<file path="src/rtl/imem_loader_pkg.sv">
// Shared types for the imem byte-stream loader: FSM state encoding and length validation.
package imem_loader_pkg;

    typedef enum logic [2:0] {
        StIdle  = 3'd0,
        StLenLo = 3'd1,
        StLenHi = 3'd2,
        StData  = 3'd3,
        StChk   = 3'd4,
        StDone  = 3'd5,
        StErr   = 3'd6
    } state_e;

    localparam int unsigned BytesPerWord = 4;

    // An image length is usable only if it is non-zero and fits in imem.
    function automatic logic len_bad(input logic [15:0] n, input int unsigned depth);
        return (n == 16'd0) || (32'(n) > depth);
    endfunction

endpackage

</file>
<file path="src/rtl/imem_loader_if.sv">
// Byte-stream input and imem write port of the loader, bundled for connection.
interface imem_loader_if #(
    parameter int unsigned ADDR_WIDTH = 8
);
    logic [7:0]            rx_data;
    logic                  rx_valid;
    logic                  rx_ready;
    logic                  imem_we;
    logic [ADDR_WIDTH-1:0] imem_addr;
    logic [31:0]           imem_wdata;

    modport slave (
        input  rx_data, rx_valid,
        output rx_ready, imem_we, imem_addr, imem_wdata
    );

    modport master (
        output rx_data, rx_valid,
        input  rx_ready, imem_we, imem_addr, imem_wdata
    );
endinterface

</file>
<file path="src/rtl/imem_loader_word_asm.sv">
// Little-endian word assembler: collects four bytes and flags the byte that completes a word.
module imem_loader_word_asm (
    input  logic        clk,
    input  logic        reset,
    input  logic        clear,
    input  logic        byte_valid,
    input  logic [7:0]  byte_data,
    output logic        word_valid,
    output logic [31:0] word_data
);
    logic [1:0]  cnt_q;
    logic [23:0] part_q;

    always_ff @(posedge clk) begin
        if (reset || clear) begin
            cnt_q  <= '0;
            part_q <= '0;
        end else if (byte_valid) begin
            cnt_q  <= cnt_q + 2'd1;
            part_q <= {byte_data, part_q[23:8]};
        end
    end

    // The completed word is presented combinationally on the cycle its last byte arrives.
    always_comb begin
        word_valid = byte_valid && (cnt_q == 2'd3);
        word_data  = {byte_data, part_q};
    end

endmodule

</file>
<file path="src/rtl/imem_loader.sv">
// Program loader: frames LEN_LO, LEN_HI, payload into imem writes and holds the CPU in reset
// until a valid image is in place. Define IMEM_LOADER_CHECKSUM_EN for a trailing XOR byte.
module imem_loader
    import imem_loader_pkg::*;
#(
    parameter int unsigned ADDR_WIDTH = 8
) (
    input  logic                clk,
    input  logic                reset,
    input  logic                start,
    imem_loader_if.slave        bus,
    output logic                cpu_reset,
    output logic                done,
    output logic                error,
    output logic [ADDR_WIDTH:0] word_count
);
    localparam int unsigned DEPTH = 2 ** ADDR_WIDTH;

    state_e              state_q;
    logic [7:0]          len_lo_q;
    logic [ADDR_WIDTH:0] len_q;
    logic                rx_fire;
    logic                start_fire;
    logic                final_write;
    logic                asm_valid;
    logic                word_valid;
    logic [31:0]         word_data;
    logic [15:0]         len_in;

    always_comb begin
        rx_fire     = bus.rx_valid && bus.rx_ready;
        start_fire  = start && (state_q inside {StIdle, StDone, StErr});
        len_in      = {bus.rx_data, len_lo_q};
        // The write cycle of the last word: any byte accepted here is past the payload.
        final_write = (state_q == StData) && bus.imem_we && (word_count == len_q);
        asm_valid   = rx_fire && (state_q == StData) && !final_write;
    end

    imem_loader_word_asm u_word_asm (
        .clk        (clk),
        .reset      (reset),
        .clear      (start_fire),
        .byte_valid (asm_valid),
        .byte_data  (bus.rx_data),
        .word_valid (word_valid),
        .word_data  (word_data)
    );

`ifdef IMEM_LOADER_CHECKSUM_EN
    logic [7:0] chk_q;

    always_ff @(posedge clk) begin
        if (reset || start_fire) begin
            chk_q <= '0;
        end else if (asm_valid) begin
            chk_q <= chk_q ^ bus.rx_data;
        end
    end
`endif

    always_ff @(posedge clk) begin
        if (reset) begin
            state_q        <= StIdle;
            bus.rx_ready   <= 1'b0;
            bus.imem_we    <= 1'b0;
            bus.imem_addr  <= '0;
            bus.imem_wdata <= '0;
            cpu_reset      <= 1'b1;
            done           <= 1'b0;
            error          <= 1'b0;
            word_count     <= '0;
            len_lo_q       <= '0;
            len_q          <= '0;
        end else begin
            bus.imem_we <= 1'b0;
            unique case (state_q)
                StIdle, StDone, StErr: begin
                    if (start) begin
                        state_q      <= StLenLo;
                        bus.rx_ready <= 1'b1;
                        cpu_reset    <= 1'b1;
                        done         <= 1'b0;
                        error        <= 1'b0;
                        word_count   <= '0;
                    end
                end
                StLenLo: begin
                    if (rx_fire) begin
                        len_lo_q <= bus.rx_data;
                        state_q  <= StLenHi;
                    end
                end
                StLenHi: begin
                    if (rx_fire) begin
                        if (len_bad(len_in, DEPTH)) begin
                            state_q      <= StErr;
                            bus.rx_ready <= 1'b0;
                            error        <= 1'b1;
                        end else begin
                            state_q <= StData;
                            len_q   <= (ADDR_WIDTH + 1)'(len_in);
                        end
                    end
                end
                StData: begin
                    if (word_valid) begin
                        bus.imem_we    <= 1'b1;
                        bus.imem_addr  <= word_count[ADDR_WIDTH-1:0];
                        bus.imem_wdata <= word_data;
                        word_count     <= word_count + 1'b1;
                    end
                    if (final_write) begin
`ifdef IMEM_LOADER_CHECKSUM_EN
                        // A checksum byte arriving back-to-back with the last word is judged now.
                        if (rx_fire) begin
                            bus.rx_ready <= 1'b0;
                            if (bus.rx_data == chk_q) begin
                                state_q   <= StDone;
                                done      <= 1'b1;
                                cpu_reset <= 1'b0;
                            end else begin
                                state_q <= StErr;
                                error   <= 1'b1;
                            end
                        end else begin
                            state_q <= StChk;
                        end
`else
                        state_q      <= StDone;
                        bus.rx_ready <= 1'b0;
                        done         <= 1'b1;
                        cpu_reset    <= 1'b0;
`endif
                    end
                end
`ifdef IMEM_LOADER_CHECKSUM_EN
                StChk: begin
                    if (rx_fire) begin
                        bus.rx_ready <= 1'b0;
                        if (bus.rx_data == chk_q) begin
                            state_q   <= StDone;
                            done      <= 1'b1;
                            cpu_reset <= 1'b0;
                        end else begin
                            state_q <= StErr;
                            error   <= 1'b1;
                        end
                    end
                end
`endif
                default: begin
                    state_q      <= StIdle;
                    bus.rx_ready <= 1'b0;
                end
            endcase
        end
    end

endmodule

</file>
<file path="src/flat_wrapper.sv">
// flat-port wrapper written by rule: the top's interface ports become plain ports
module imem_loader_flat import imem_loader_pkg::*;
#(
    parameter int unsigned ADDR_WIDTH = 8
)
  (clk, reset, start, cpu_reset, done, error, word_count, bus_rx_data, bus_rx_valid, bus_rx_ready, bus_imem_we, bus_imem_addr, bus_imem_wdata);
  imem_loader_if #(.ADDR_WIDTH(ADDR_WIDTH)) bus_i ();
  input  logic clk;
  input  logic reset;
  input  logic start;
  output logic cpu_reset;
  output logic done;
  output logic error;
  output logic [ADDR_WIDTH:0] word_count;
  input wire logic [$bits(bus_i.rx_data)-1:0] bus_rx_data;
  input wire logic [$bits(bus_i.rx_valid)-1:0] bus_rx_valid;
  output wire logic [$bits(bus_i.rx_ready)-1:0] bus_rx_ready;
  output wire logic [$bits(bus_i.imem_we)-1:0] bus_imem_we;
  output wire logic [$bits(bus_i.imem_addr)-1:0] bus_imem_addr;
  output wire logic [$bits(bus_i.imem_wdata)-1:0] bus_imem_wdata;
  assign bus_i.rx_data = bus_rx_data;
  assign bus_i.rx_valid = bus_rx_valid;
  assign bus_rx_ready = bus_i.rx_ready;
  assign bus_imem_we = bus_i.imem_we;
  assign bus_imem_addr = bus_i.imem_addr;
  assign bus_imem_wdata = bus_i.imem_wdata;
  imem_loader #(.ADDR_WIDTH(ADDR_WIDTH)) u_core (.clk(clk), .reset(reset), .start(start), .bus(bus_i), .cpu_reset(cpu_reset), .done(done), .error(error), .word_count(word_count));
endmodule
</file>
<file path="config.mk">
export PLATFORM = ihp-sg13g2
export DESIGN_NAME = imem_loader_flat
export DESIGN_NICKNAME = d
export VERILOG_FILES = /design/src/rtl/imem_loader_pkg.sv /design/src/rtl/imem_loader_if.sv /design/src/rtl/imem_loader_word_asm.sv /design/src/rtl/imem_loader.sv /design/src/flat_wrapper.sv
export SDC_FILE = /design/constraint.sdc
export NUM_CORES = 1
export LEC_CHECK = 0
export BUFFER_PORTS_ARGS = -buffer_cell sg13g2_buf_4
export CAP_MARGIN = 0
export CELL_PAD_IN_SITES_DETAIL_PLACEMENT = 2
export CELL_PAD_IN_SITES_GLOBAL_PLACEMENT = 2
export CORE_MARGIN = 25
export CORE_UTILIZATION = 40
export DETAILED_ROUTE_END_ITERATION = 6
export GPL_ROUTABILITY_DRIVEN = 0
export PLACE_DENSITY = 0.91
export SLEW_MARGIN = 20
export SYNTH_ARGS = -nofsm -noshare
export SYNTH_HDL_FRONTEND = slang
export SYNTH_SLANG_ARGS = --single-unit
</file>
<file path="constraint.sdc">
create_clock -name clk -period 1.9 [get_ports clk]
set_clock_uncertainty 0.2 [all_clocks]
set_input_delay 0.19 -clock clk [delete_from_list [all_inputs] [get_ports clk]]
set_output_delay 0.19 -clock clk [all_outputs]
set_load 0.05 [all_outputs]
</file>
==> reports/qor.yml, run 1 <==
critical_path.reg2reg.endpoint: "u_core.word_count[6]$_SDFFE_PP0P_"
tap_cells: 0
maxClockFrequency_ghz: 0.559
violations_in_the_final_reports: "max-fanout violations"
synth_sequential_area_ratio: 0.505
nets: 754
synth.most_common_cell: "sg13g2_dfrbpq_1"
drt_first_pass_iters: 4
synth_area_leaders: "sg13g2_dfrbpq_1, sg13g2_mux2_1, sg13g2_nor2b_1, sg13g2_and2_1, sg13g2_nand2_1"
power.density_cell_area_nw_per_um2: 424
number_of_max_fanout_violations_in_the_final_report: 1
worstPathBufferInverterCount: 4
routedWlPerCell_um: 31.2
antenna_found_initial: 0
post-synth-top-area-cell: "sg13g2_dfrbpq_1"
hold_path_depth: 4
postSynthRegisterBits: 100
htree_num_levels: 4
hold_start: "start"
clock_tree_from_tritoncts: "done"
power_frac_comb: 0.061
critical-path-slowest-cell: "sg13g2_dfrbpq_1"
drt_drc_violations_left: 0
clk_root_buffer_cell: "sg13g2_buf_8"
diodes_inserted: 0
grt_first_pass_wirelength_um: 35800
worst-slew-pin-transition_ns: 0.286
multi_input_area_um2: 4110
timing.reg2reg.worst_path_depth: 9
final-max-slew-violation-count: 0
clk-insertion-delay-late_ns: 0.31
cts.sink_count: 100
post-place-ws_ns: 0.112
crit_top_cell: "sg13g2_buf_1"
dp_hpwl_um: 16500
fin_total_pwr_mw: 5.16
nFillCells: 1428
largest_net_degree_at_the_start_of_global_routing: 17
post_synth_num_cell_types: 34
port_buffers: 65
die_h_um: 206
ff_latch_area_um2: 4900
post-synth-top-area-fraction: 0.505
die_area_um2: 42300
final_antenna_net_count: 0
synth_area_um2: 9700
pwr-share-clk: 0.378
power.share.sequential: 0.561
grt_pass1_vias: 4660
cts_inserted_buffers: 17
core_area_um2: 23400
internal_power_mw: 4.27
die_width_um: 206
syn_area_per_cell_um2: 18.2
grtUsageTotal: 0.0752
worst-r2r-setup-slack_ns: 0.11
critPathKind: "reg -> reg"
slew_headroom: 0.886
crit_path_cell_trace: "xor2_1, nor4_2, nand3_1, buf_1, buf_1, buf_1, buf_1, nand4_1, o21ai_1"
drv.max_cap_violation_count: 0
min_period_over_period: 0.942
numPlacedInstances: 711
synth_commonest_cells: "sg13g2_dfrbpq_1, sg13g2_nor2b_1, sg13g2_mux2_1, sg13g2_nand2_1, sg13g2_and2_1"
ioPinCount: 66
status: "finished with violations"
wl_um: 23500
layout_setup_ws_ns: 0.110
leakagePower_nw: 769
critPathArrivalTime_ns: 1.78
whs_endpoint: "u_core.bus.rx_ready$_SDFFE_PP0P_"
crit_required_ns: 1.89
layout_min_cycle_time_ns: 1.79
sw_frac_of_total: 0.173
setup_viol: 0
cts.path.max_buffers: 2
grt_overflow: 0
final_layout_size_suffix_gt1_frac: 0.122
crit_path_start_kind: "flip-flop"
floorplan.rows: 40
critical_path.reg2reg.startpoint: "u_core.word_count[1]$_SDFFE_PP0P_"
yosys_most_used_dff: "sg13g2_dfrbpq_1"
timing_hold_violations_final: 0
worstPathMaxFanout: 8
switchingPower_mw: 0.891
min-delay-path-class: "in -> reg"
drt-initial-drc-count: 208
cts.clk_slew.worst_paths_ns: 0.03
cpPeakStageDelay_ns: 0.30
area.growth.synth_to_final_pct: 25.5
peakVddDrop_mv: 4.06
setup_total_neg_slack_ns: 0
critical_path.endpoint_type: "flip-flop"
synthesis.instances: 533
detail_route.vias_per_cell: 5.65
post_layout_nonfiller_instances: 752
vias: 4250
fin_util: 0.519
synth_warnings: 1
initial_core_util: 0.414
worst_path_dominant_cell_family: "buffers and inverters"
area by class of cell:
class,instances,share of cell area
sequential,100,0.403
multi-input combinational,380,0.338
timing repair buffer,136,0.129
clock buffer,17,0.0616
tie,100,0.0597
clock inverter,12,0.00537
inverter,7,0.00313
logic make-up after synthesis:
kind of cell	share of synthesized area
mux	0.124
flops	0.505
simple gates	0.234
xor+xnor	0.0150
other cells	0.000749
buf+inv	0.0698
compound gates	0.0515
power by group through the flow:
stage / logic (mW) / registers [mW] / clock network (mW)
floorplan: 0.196 / 2.92 / 0
global placement: 0.273 / 2.92 / 0
detailed placement: 0.286 / 2.92 / 0
CTS: 0.305 / 2.89 / 1.98
global route: 0.350 / 2.90 / 2.05
finish: 0.315 / 2.90 / 1.95
flip-flops by register name, indices dropped and copies added, names as in the netlist:
register and flops:
u_core.bus.imem_addr 8, u_core.state_q 3, u_core.u_word_asm.part_q 24, u_core.bus.rx_ready 1, u_core.len_lo_q 8, u_core.error 1, u_core.u_word_asm.cnt_q 2, u_core.bus.imem_wdata 32
u_core.done 1, u_core.bus.imem_we 1, u_core.word_count 9, u_core.cpu_reset 1, u_core.len_q 9
worst reg2reg max path: stages, from the launching register on:
cell	delay, ns
sg13g2_dfrbpq_1	0.30
sg13g2_xor2_1	0.14
sg13g2_nor4_2	0.22
sg13g2_nand3_1	0.19
sg13g2_buf_1	0.13
sg13g2_buf_1	0.09
sg13g2_buf_1	0.15
sg13g2_buf_1	0.14
sg13g2_nand4_1	0.06
sg13g2_o21ai_1	0.06
worst max-delay path by stage:
| stage | start | end | slack (ns) | cells past startpoint |
|---|---|---|---|---|
| after CTS | u_core.word_count[1]$_SDFFE_PP0P_ | u_core.bus.imem_wdata[18]$_SDFFE_PP0P_ | 0.03 | 6 |
| after floorplan | u_core.word_count[4]$_SDFFE_PP0P_ | u_core.bus.imem_addr[0]$_SDFFE_PP0P_ | 0.30 | 9 |
| final | u_core.word_count[1]$_SDFFE_PP0P_ | u_core.word_count[6]$_SDFFE_PP0P_ | 0.11 | 9 |
| after global placement | u_core.word_count[1]$_SDFFE_PP0P_ | u_core.bus.imem_wdata[5]$_SDFFE_PP0P_ | 0.25 | 6 |
| after global routing | u_core.word_count[1]$_SDFFE_PP0P_ | u_core.word_count[6]$_SDFFE_PP0P_ | -0.03 | 9 |
| after detailed placement | u_core.word_count[1]$_SDFFE_PP0P_ | u_core.bus.imem_wdata[3]$_SDFFE_PP0P_ | 0.11 | 6 |
per-layer routing:
metal	wire (µm)	global-route usage	vias up	share of wire
Metal1	-	-	2189	-
Metal2	13900	0.208	2007	0.59
Metal3	9210	0.104	54	0.39
Metal4	388	0	0	0.017
Metal5	0	0	-	0
per-stage QoR:
step | hold slack (ns) | area [µm²]
final | 0.0810 | 12200
after global routing | 0.0968 | 12200
after detailed placement | 0.104 | 11200
after global placement | 0.0802 | 11200
after CTS | 0.0516 | 12100
after floorplan | 0.0857 | 10400
cell usage in the layout (no fill, tap or decap), types with 11 or more instances in the layout:
cell type        netlist  final
sg13g2_nand4_1        11     11
sg13g2_buf_1          20     55
sg13g2_buf_4           5     65
sg13g2_nand2b_1       12     12
sg13g2_o21ai_1        23     23
sg13g2_inv_1           7     19
sg13g2_buf_16          5     16
sg13g2_nor2_1         23     23
sg13g2_a21oi_1        25     25
sg13g2_tiehi           1    100
sg13g2_mux2_1         66     66
sg13g2_dfrbpq_1      100    100
sg13g2_nor2b_1        84     84
sg13g2_nand3_1        12     12
sg13g2_and2_1         39     39
sg13g2_nand2_1        43     43
repair_timing:
item	in CTS	in global routing
endpoints found under the hold margin	28	0
hold buffers	10	0
setup buffers	0	2
endpoints found under the setup margin	0	39
resized for setup	0	1
Note: power is estimated with default switching activity, not from simulation.
==> run 2: changes to the inputs <==
Settings changed: CORE_ASPECT_RATIO set to 0.7.
==> run 2 against run 1 <==
Compared with the run above: the flow still finishes with violations (max-fanout violations); register-to-register slack worse by 0.07 ns; sequential share of layout area down 0.19 points; final cell count up 0.13%; power up 0.73%; via count up 2.9%; setup slack worse by 0.074 ns; first-iteration DRC count up 26%; global-route usage up 0.34 points; clock power about the same; critical path type unchanged; critical endpoint is now u_core.u_word_asm.part_q[11]$_SDFFE_PP0P_; largest cell class unchanged.
==> reports/qor.yml, run 2 (synthesis results as in run 1) <==
status: "finished with violations"
violations_in_the_final_reports: "max-fanout violations"
fin_util: 0.514  # -0.00540
largest_net_degree_at_the_start_of_global_routing: 17  # unchanged
maxClockFrequency_ghz: 0.537  # -3.9%
regMostFlops: "u_core.bus.imem_wdata"
nets: 755  # +0.13%
tap_cells: 0  # unchanged
peakVddDrop_mv: 4.94  # +22%
critPathArrivalTime_ns: 1.85  # +0.07 ns
core_area_um2: 23800  # +1.6%
floorplan.rows: 34  # -15%
crit_path_cell_trace: "buf_1, xor2_1, mux2_1, a21oi_1, buf_2, buf_1, and2_1, mux2_1"
worstPathMaxFanout: 8  # unchanged
critical-path-slowest-cell: "sg13g2_dfrbpq_1"
clk-insertion-delay-late_ns: 0.31  # about the same
port_buffers: 65  # unchanged
fin_total_pwr_mw: 5.20  # +0.73%
drt_drc_violations_left: 0  # unchanged
cts.path.max_buffers: 2  # unchanged
multi_input_area_um2: 4120  # +0.22%
placed_area_um2: 11200  # +0.18%
die_area_um2: 42600  # +0.58%
largest_register_ffs: 32  # unchanged
cpPeakStageDelay_ns: 0.27  # -0.03 ns
vias: 4375  # +2.9%
timing_hold_violations_final: 0  # unchanged
ff_latch_area_um2: 4900  # about the same
critical_path.endpoint_type: "flip-flop"
die_width_um: 236  # +15%
initial_core_util: 0.407  # -0.00643
grt_pass1_vias: 4818  # +3.4%
drv.max_cap_violation_count: 0  # unchanged
worstPathBufferInverterCount: 3  # -1
crit_path_start_kind: "flip-flop"
grtUsageTotal: 0.0786  # +0.00342
final_antenna_net_count: 0  # unchanged
min-delay-path-class: "in -> reg"
clock_tree_from_tritoncts: "done"
final.hold.worst_slack_ns: 0.112  # +0.0312 ns
detail_route.vias_per_cell: 5.81  # +2.8%
slew_headroom: 0.895  # +0.00918
most_common_cell_after_layout_fill_and_taps_aside: "sg13g2_tiehi"
drt-initial-drc-count: 263  # +26%
antenna_found_initial: 0  # unchanged
grt_first_pass_wirelength_um: 37900  # +6.0%
drt_first_pass_iters: 4  # unchanged
layout_min_cycle_time_ns: 1.86  # +0.0735 ns
cts.clk_slew.worst_paths_ns: 0.03  # about the same
setup_viol: 0  # unchanged
routedWlPerCell_um: 33.4  # +6.9%
number_of_max_fanout_violations_in_the_final_report: 1  # unchanged
min_period_over_period: 0.981  # +0.0387
wl_um: 25100  # +7.0%
cts_inserted_buffers: 17  # unchanged
mostFrequentLayoutCells: "sg13g2_tiehi, sg13g2_dfrbpq_1, sg13g2_nor2b_1"
diodes_inserted: 0  # unchanged
final_layout_size_suffix_gt1_frac: 0.134  # +0.0118
final-max-slew-violation-count: 0  # unchanged
die_h_um: 180  # -12%
worst-slew-pin-transition_ns: 0.263  # -0.0230 ns
power.density_cell_area_nw_per_um2: 425  # +0.21%
largestRegisters: "u_core.bus.imem_wdata (32), u_core.u_word_asm.part_q (24)"
dp_hpwl_um: 17300  # +5.2%
grt_overflow: 0  # unchanged
crit_required_ns: 1.88  # about the same
worst_path_dominant_cell_family: "buffers and inverters"
area.growth.synth_to_final_pct: 26.1
leakagePower_nw: 792  # +3.1%
htree_num_levels: 4  # unchanged
clk_root_buffer_cell: "sg13g2_buf_8"
cts.sink_count: 100  # unchanged
nFillCells: 1443  # +1.1%
design_area_um2: 12200  # +0.52%
critPathKind: "reg -> reg"
ioPinCount: 66  # unchanged
run 2: layout make-up:
cell class	instances	share of cell area
timing repair buffer	137	0.133
clock inverter	12	0.00534
sequential	100	0.401
tie	100	0.0593
clock buffer	17	0.0613
inverter	7	0.00312
multi-input combinational	380	0.337
run 2: worst min-delay path, stage by stage:
cell            delay [ns]
sg13g2_buf_4          0.06
sg13g2_buf_1          0.14
sg13g2_nand3_1        0.09
sg13g2_nand3_1        0.08
run 2: path summary, 6_finish.rpt:
kind                                   startpoint                                   endpoint  slack (ns)  cells past startpoint
setup reg to reg   u_core.state_q[0]$_SDFFE_PP0P_  u_core.u_word_asm.part_q[11]$_SDFFE_PP0P_        0.04                      8
setup / recovery   u_core.state_q[0]$_SDFFE_PP0P_  u_core.u_word_asm.part_q[11]$_SDFFE_PP0P_        0.04                      8
hold reg to reg   u_core.len_lo_q[6]$_SDFFE_PP0P_            u_core.len_lo_q[6]$_SDFFE_PP0P_        0.12                      2
hold / removal                              start           u_core.bus.rx_ready$_SDFFE_PP0P_        0.11                      4
run 2: stage by stage:
stage | cells | setup TNS [ns] | setup WS [ns]
4_1_cts | 750 | 0 | 0.0145
3_3_place_gp | 710 | 0 | 0.245
3_5_place_dp | 710 | 0 | 0.109
2_1_floorplan | 632 | 0 | 0.298
6_report | 753 | 0 | 0.0361
5_1_grt | 753 | -0.319 | -0.0479
run 2: routing by layer:
layer / track usage / vias up / wire length [µm]
Metal3: 0.118 / 52 / 10400
Metal2: 0.202 / 2132 / 14300
Metal5: 0 / - / 0
Metal1: - / 2191 / -
Metal4: 0.00222 / 0 / 438
run 2: where the power goes:
part	switching [mW]	internal, mW
Clock	0.691	1.28
Combinational	0.216	0.110
Sequential	0.0244	2.88
Total	0.932	4.27
run 2: timing repair:
item,CTS,global route
endpoints found under the hold margin,26,0
resized for setup,0,7
hold buffers,11,0
setup buffers,0,3
setup endpoints to repair,0,19
==> run 3: changes to the inputs <==
Settings changed: BUFFER_PORTS_ARGS -buffer_cell sg13g2_buf_4 to -buffer_cell sg13g2_buf_2.
==> run 3 against run 2 <==
Compared with the run above: the flow still finishes with violations (max-fanout violations); utilization fell by 1.7 points; wire length rose by 2.5%; setup slack improved by 0.019 ns; count of clock-buffer cells in the layout did not move; maximum frequency rose by 1.0%; flip-flop and latch count did not move; sequential share of layout area rose by 1.3 points; via count rose by 0.39%; non-clock buffer count fell by 2; final area fell by 3.3%; final cell count fell by 0.27%.
==> reports/qor.yml, run 3 (synthesis results as in run 1) <==
detail_route.vias_per_cell: 5.85  # +0.66%
vias: 4392  # +0.39%
area.growth.synth_to_final_pct: 22.0
wl_metal2_um: 14400  # +1.3%
die_h_um: 180  # unchanged
tap_cells: 0  # unchanged
clk-insertion-delay-late_ns: 0.31  # about the same
htree_num_levels: 4  # unchanged
crit_path_start_kind: "flip-flop"
critPathArrivalTime_ns: 1.83  # -0.02 ns
floorplan.rows: 34  # unchanged
worst-slew-pin-transition_ns: 0.301  # +0.0376 ns
power.density_cell_area_nw_per_um2: 439  # +3.3%
placed_area_um2: 10800  # -3.5%
drt-initial-drc-count: 272  # +3.4%
metal4_wirelength_um: 714  # +63%
cts.sink_count: 100  # unchanged
antenna_found_initial: 0  # unchanged
layout_min_cycle_time_ns: 1.84  # -0.0194 ns
status: "finished with violations"
grt_first_pass_wirelength_um: 37400  # -1.3%
cts_inserted_buffers: 17  # unchanged
critPathKind: "reg -> reg"
wl_um: 25800  # +2.5%
clock_tree_from_tritoncts: "done"
peakVddDrop_mv: 5.36  # +8.5%
die_width_um: 236  # unchanged
grt_overflow: 0  # unchanged
largest_register_ffs: 32  # unchanged
port_buffers: 65  # unchanged
final_layout_size_suffix_gt1_frac: 0.129  # -0.00497
drv.max_cap_violation_count: 0  # unchanged
cts.clk_slew.worst_paths_ns: 0.03  # about the same
ioPinCount: 66  # unchanged
initial_core_util: 0.407  # unchanged
drt_drc_violations_left: 0  # unchanged
mostFrequentLayoutCells: "sg13g2_dfrbpq_1, sg13g2_tiehi, sg13g2_nor2b_1"
dp_hpwl_um: 17600  # +1.3%
worst-r2r-setup-slack_ns: 0.06  # +0.02 ns
number_of_max_fanout_violations_in_the_final_report: 1  # unchanged
clk_root_buffer_cell: "sg13g2_buf_8"
crit_required_ns: 1.88  # about the same
regMostFlops: "u_core.bus.imem_wdata"
min_period_over_period: 0.971  # -0.0102
slew_headroom: 0.880  # -0.0150
grtUsageTotal: 0.0780  # -0.000632
setup_viol: 0  # unchanged
diodes_inserted: 0  # unchanged
leakagePower_nw: 798  # +0.77%
final_antenna_net_count: 0  # unchanged
maxClockFrequency_ghz: 0.542  # +1.0%
min-delay-path-class: "in -> reg"
drt_first_pass_iters: 4  # unchanged
core_area_um2: 23800  # unchanged
worstPathMaxFanout: 8  # unchanged
grt_pass1_vias: 4872  # +1.1%
final-max-slew-violation-count: 0  # unchanged
cts.path.max_buffers: 2  # unchanged
nets: 753  # -0.26%
design_area_um2: 11800  # -3.3%
largestRegisters: "u_core.bus.imem_wdata (32), u_core.u_word_asm.part_q (24)"
setup_total_neg_slack_ns: 0  # unchanged
timing_hold_violations_final: 0  # unchanged
violations_in_the_final_reports: "max-fanout violations"
routedWlPerCell_um: 34.3  # +2.8%
critical_path.endpoint_type: "flip-flop"
metal3_length_um: 10600  # +1.5%
die_area_um2: 42600  # unchanged
largest_net_degree_at_the_start_of_global_routing: 17  # unchanged
==> run 3: changes by cell type in the layout (fill, tap and decap cells not counted), sizes merged <==
cell,previous run,this run
dlygate4sd3,11,9
==> run 3: final timing paths <==
| path | startpoint | endpoint | depth (start not counted) |
|---|---|---|---|
| worst max register to register | u_core.state_q[0]$_SDFFE_PP0P_ | u_core.word_count[3]$_SDFFE_PP0P_ | 8 |
| worst min register to register | u_core.error$_SDFFE_PP0P_ | u_core.error$_SDFFE_PP0P_ | 2 |
| worst max-delay path | u_core.state_q[0]$_SDFFE_PP0P_ | u_core.word_count[3]$_SDFFE_PP0P_ | 8 |
| worst min-delay path | reset | u_core.len_q[5]$_SDFFE_PP0P_ | 3 |
==> run 3: worst max-delay path, stage by stage, from the launching register on <==
cell	delay (ns)
sg13g2_dfrbpq_1	0.26
sg13g2_nand3b_1	0.22
sg13g2_nor3_2	0.17
sg13g2_buf_1	0.15
sg13g2_buf_1	0.20
sg13g2_buf_1	0.20
sg13g2_o21ai_1	0.12
sg13g2_nor2_1	0.11
sg13g2_o21ai_1	0.10
==> run 3: report_power, final <==
part	internal, mW	switching (mW)
clock network	1.28	0.694
registers	2.88	0.0211
logic	0.105	0.218
total	4.26	0.933
==> run 3: repair_timing <==
item                                    4_1_cts  5_1_grt
hold buffers                                  9        0
gates resized for setup                       0        5
setup buffers                                 0        5
endpoints found under the hold margin        20        0
endpoints found under the setup margin        0       59
==> run 3: cell type report <==
type | count | area (µm²)
multi-input combinational | 380 | 4130
timing repair buffer | 135 | 1220
sequential | 100 | 4900
fill | 1503 | 12000
clock inverter | 12 | 65.3
tie | 100 | 726
inverter | 7 | 38.1
clock buffer | 17 | 749
==> run 3: stage by stage <==
stage,hold slack [ns],total power [mW],cells,setup slack [ns],util
2_1_floorplan,0.0857,3.12,632,0.298,-
3_3_place_gp,0.0767,3.19,708,0.205,0.454
3_5_place_dp,0.0882,3.20,708,0.0979,0.454
4_1_cts,0.0485,5.19,746,0.00701,0.494
5_1_grt,0.0605,5.34,751,-0.0307,0.497
6_report,0.0697,5.20,751,0.0554,0.497
==> run 3: routing by layer <==
layer   vias up  global-route usage  share of wire
Metal5        -                   0              0
Metal4        0             0.00283          0.028
Metal3      101               0.117           0.41
Metal2     2115               0.201           0.56
Metal1     2176                   -              -
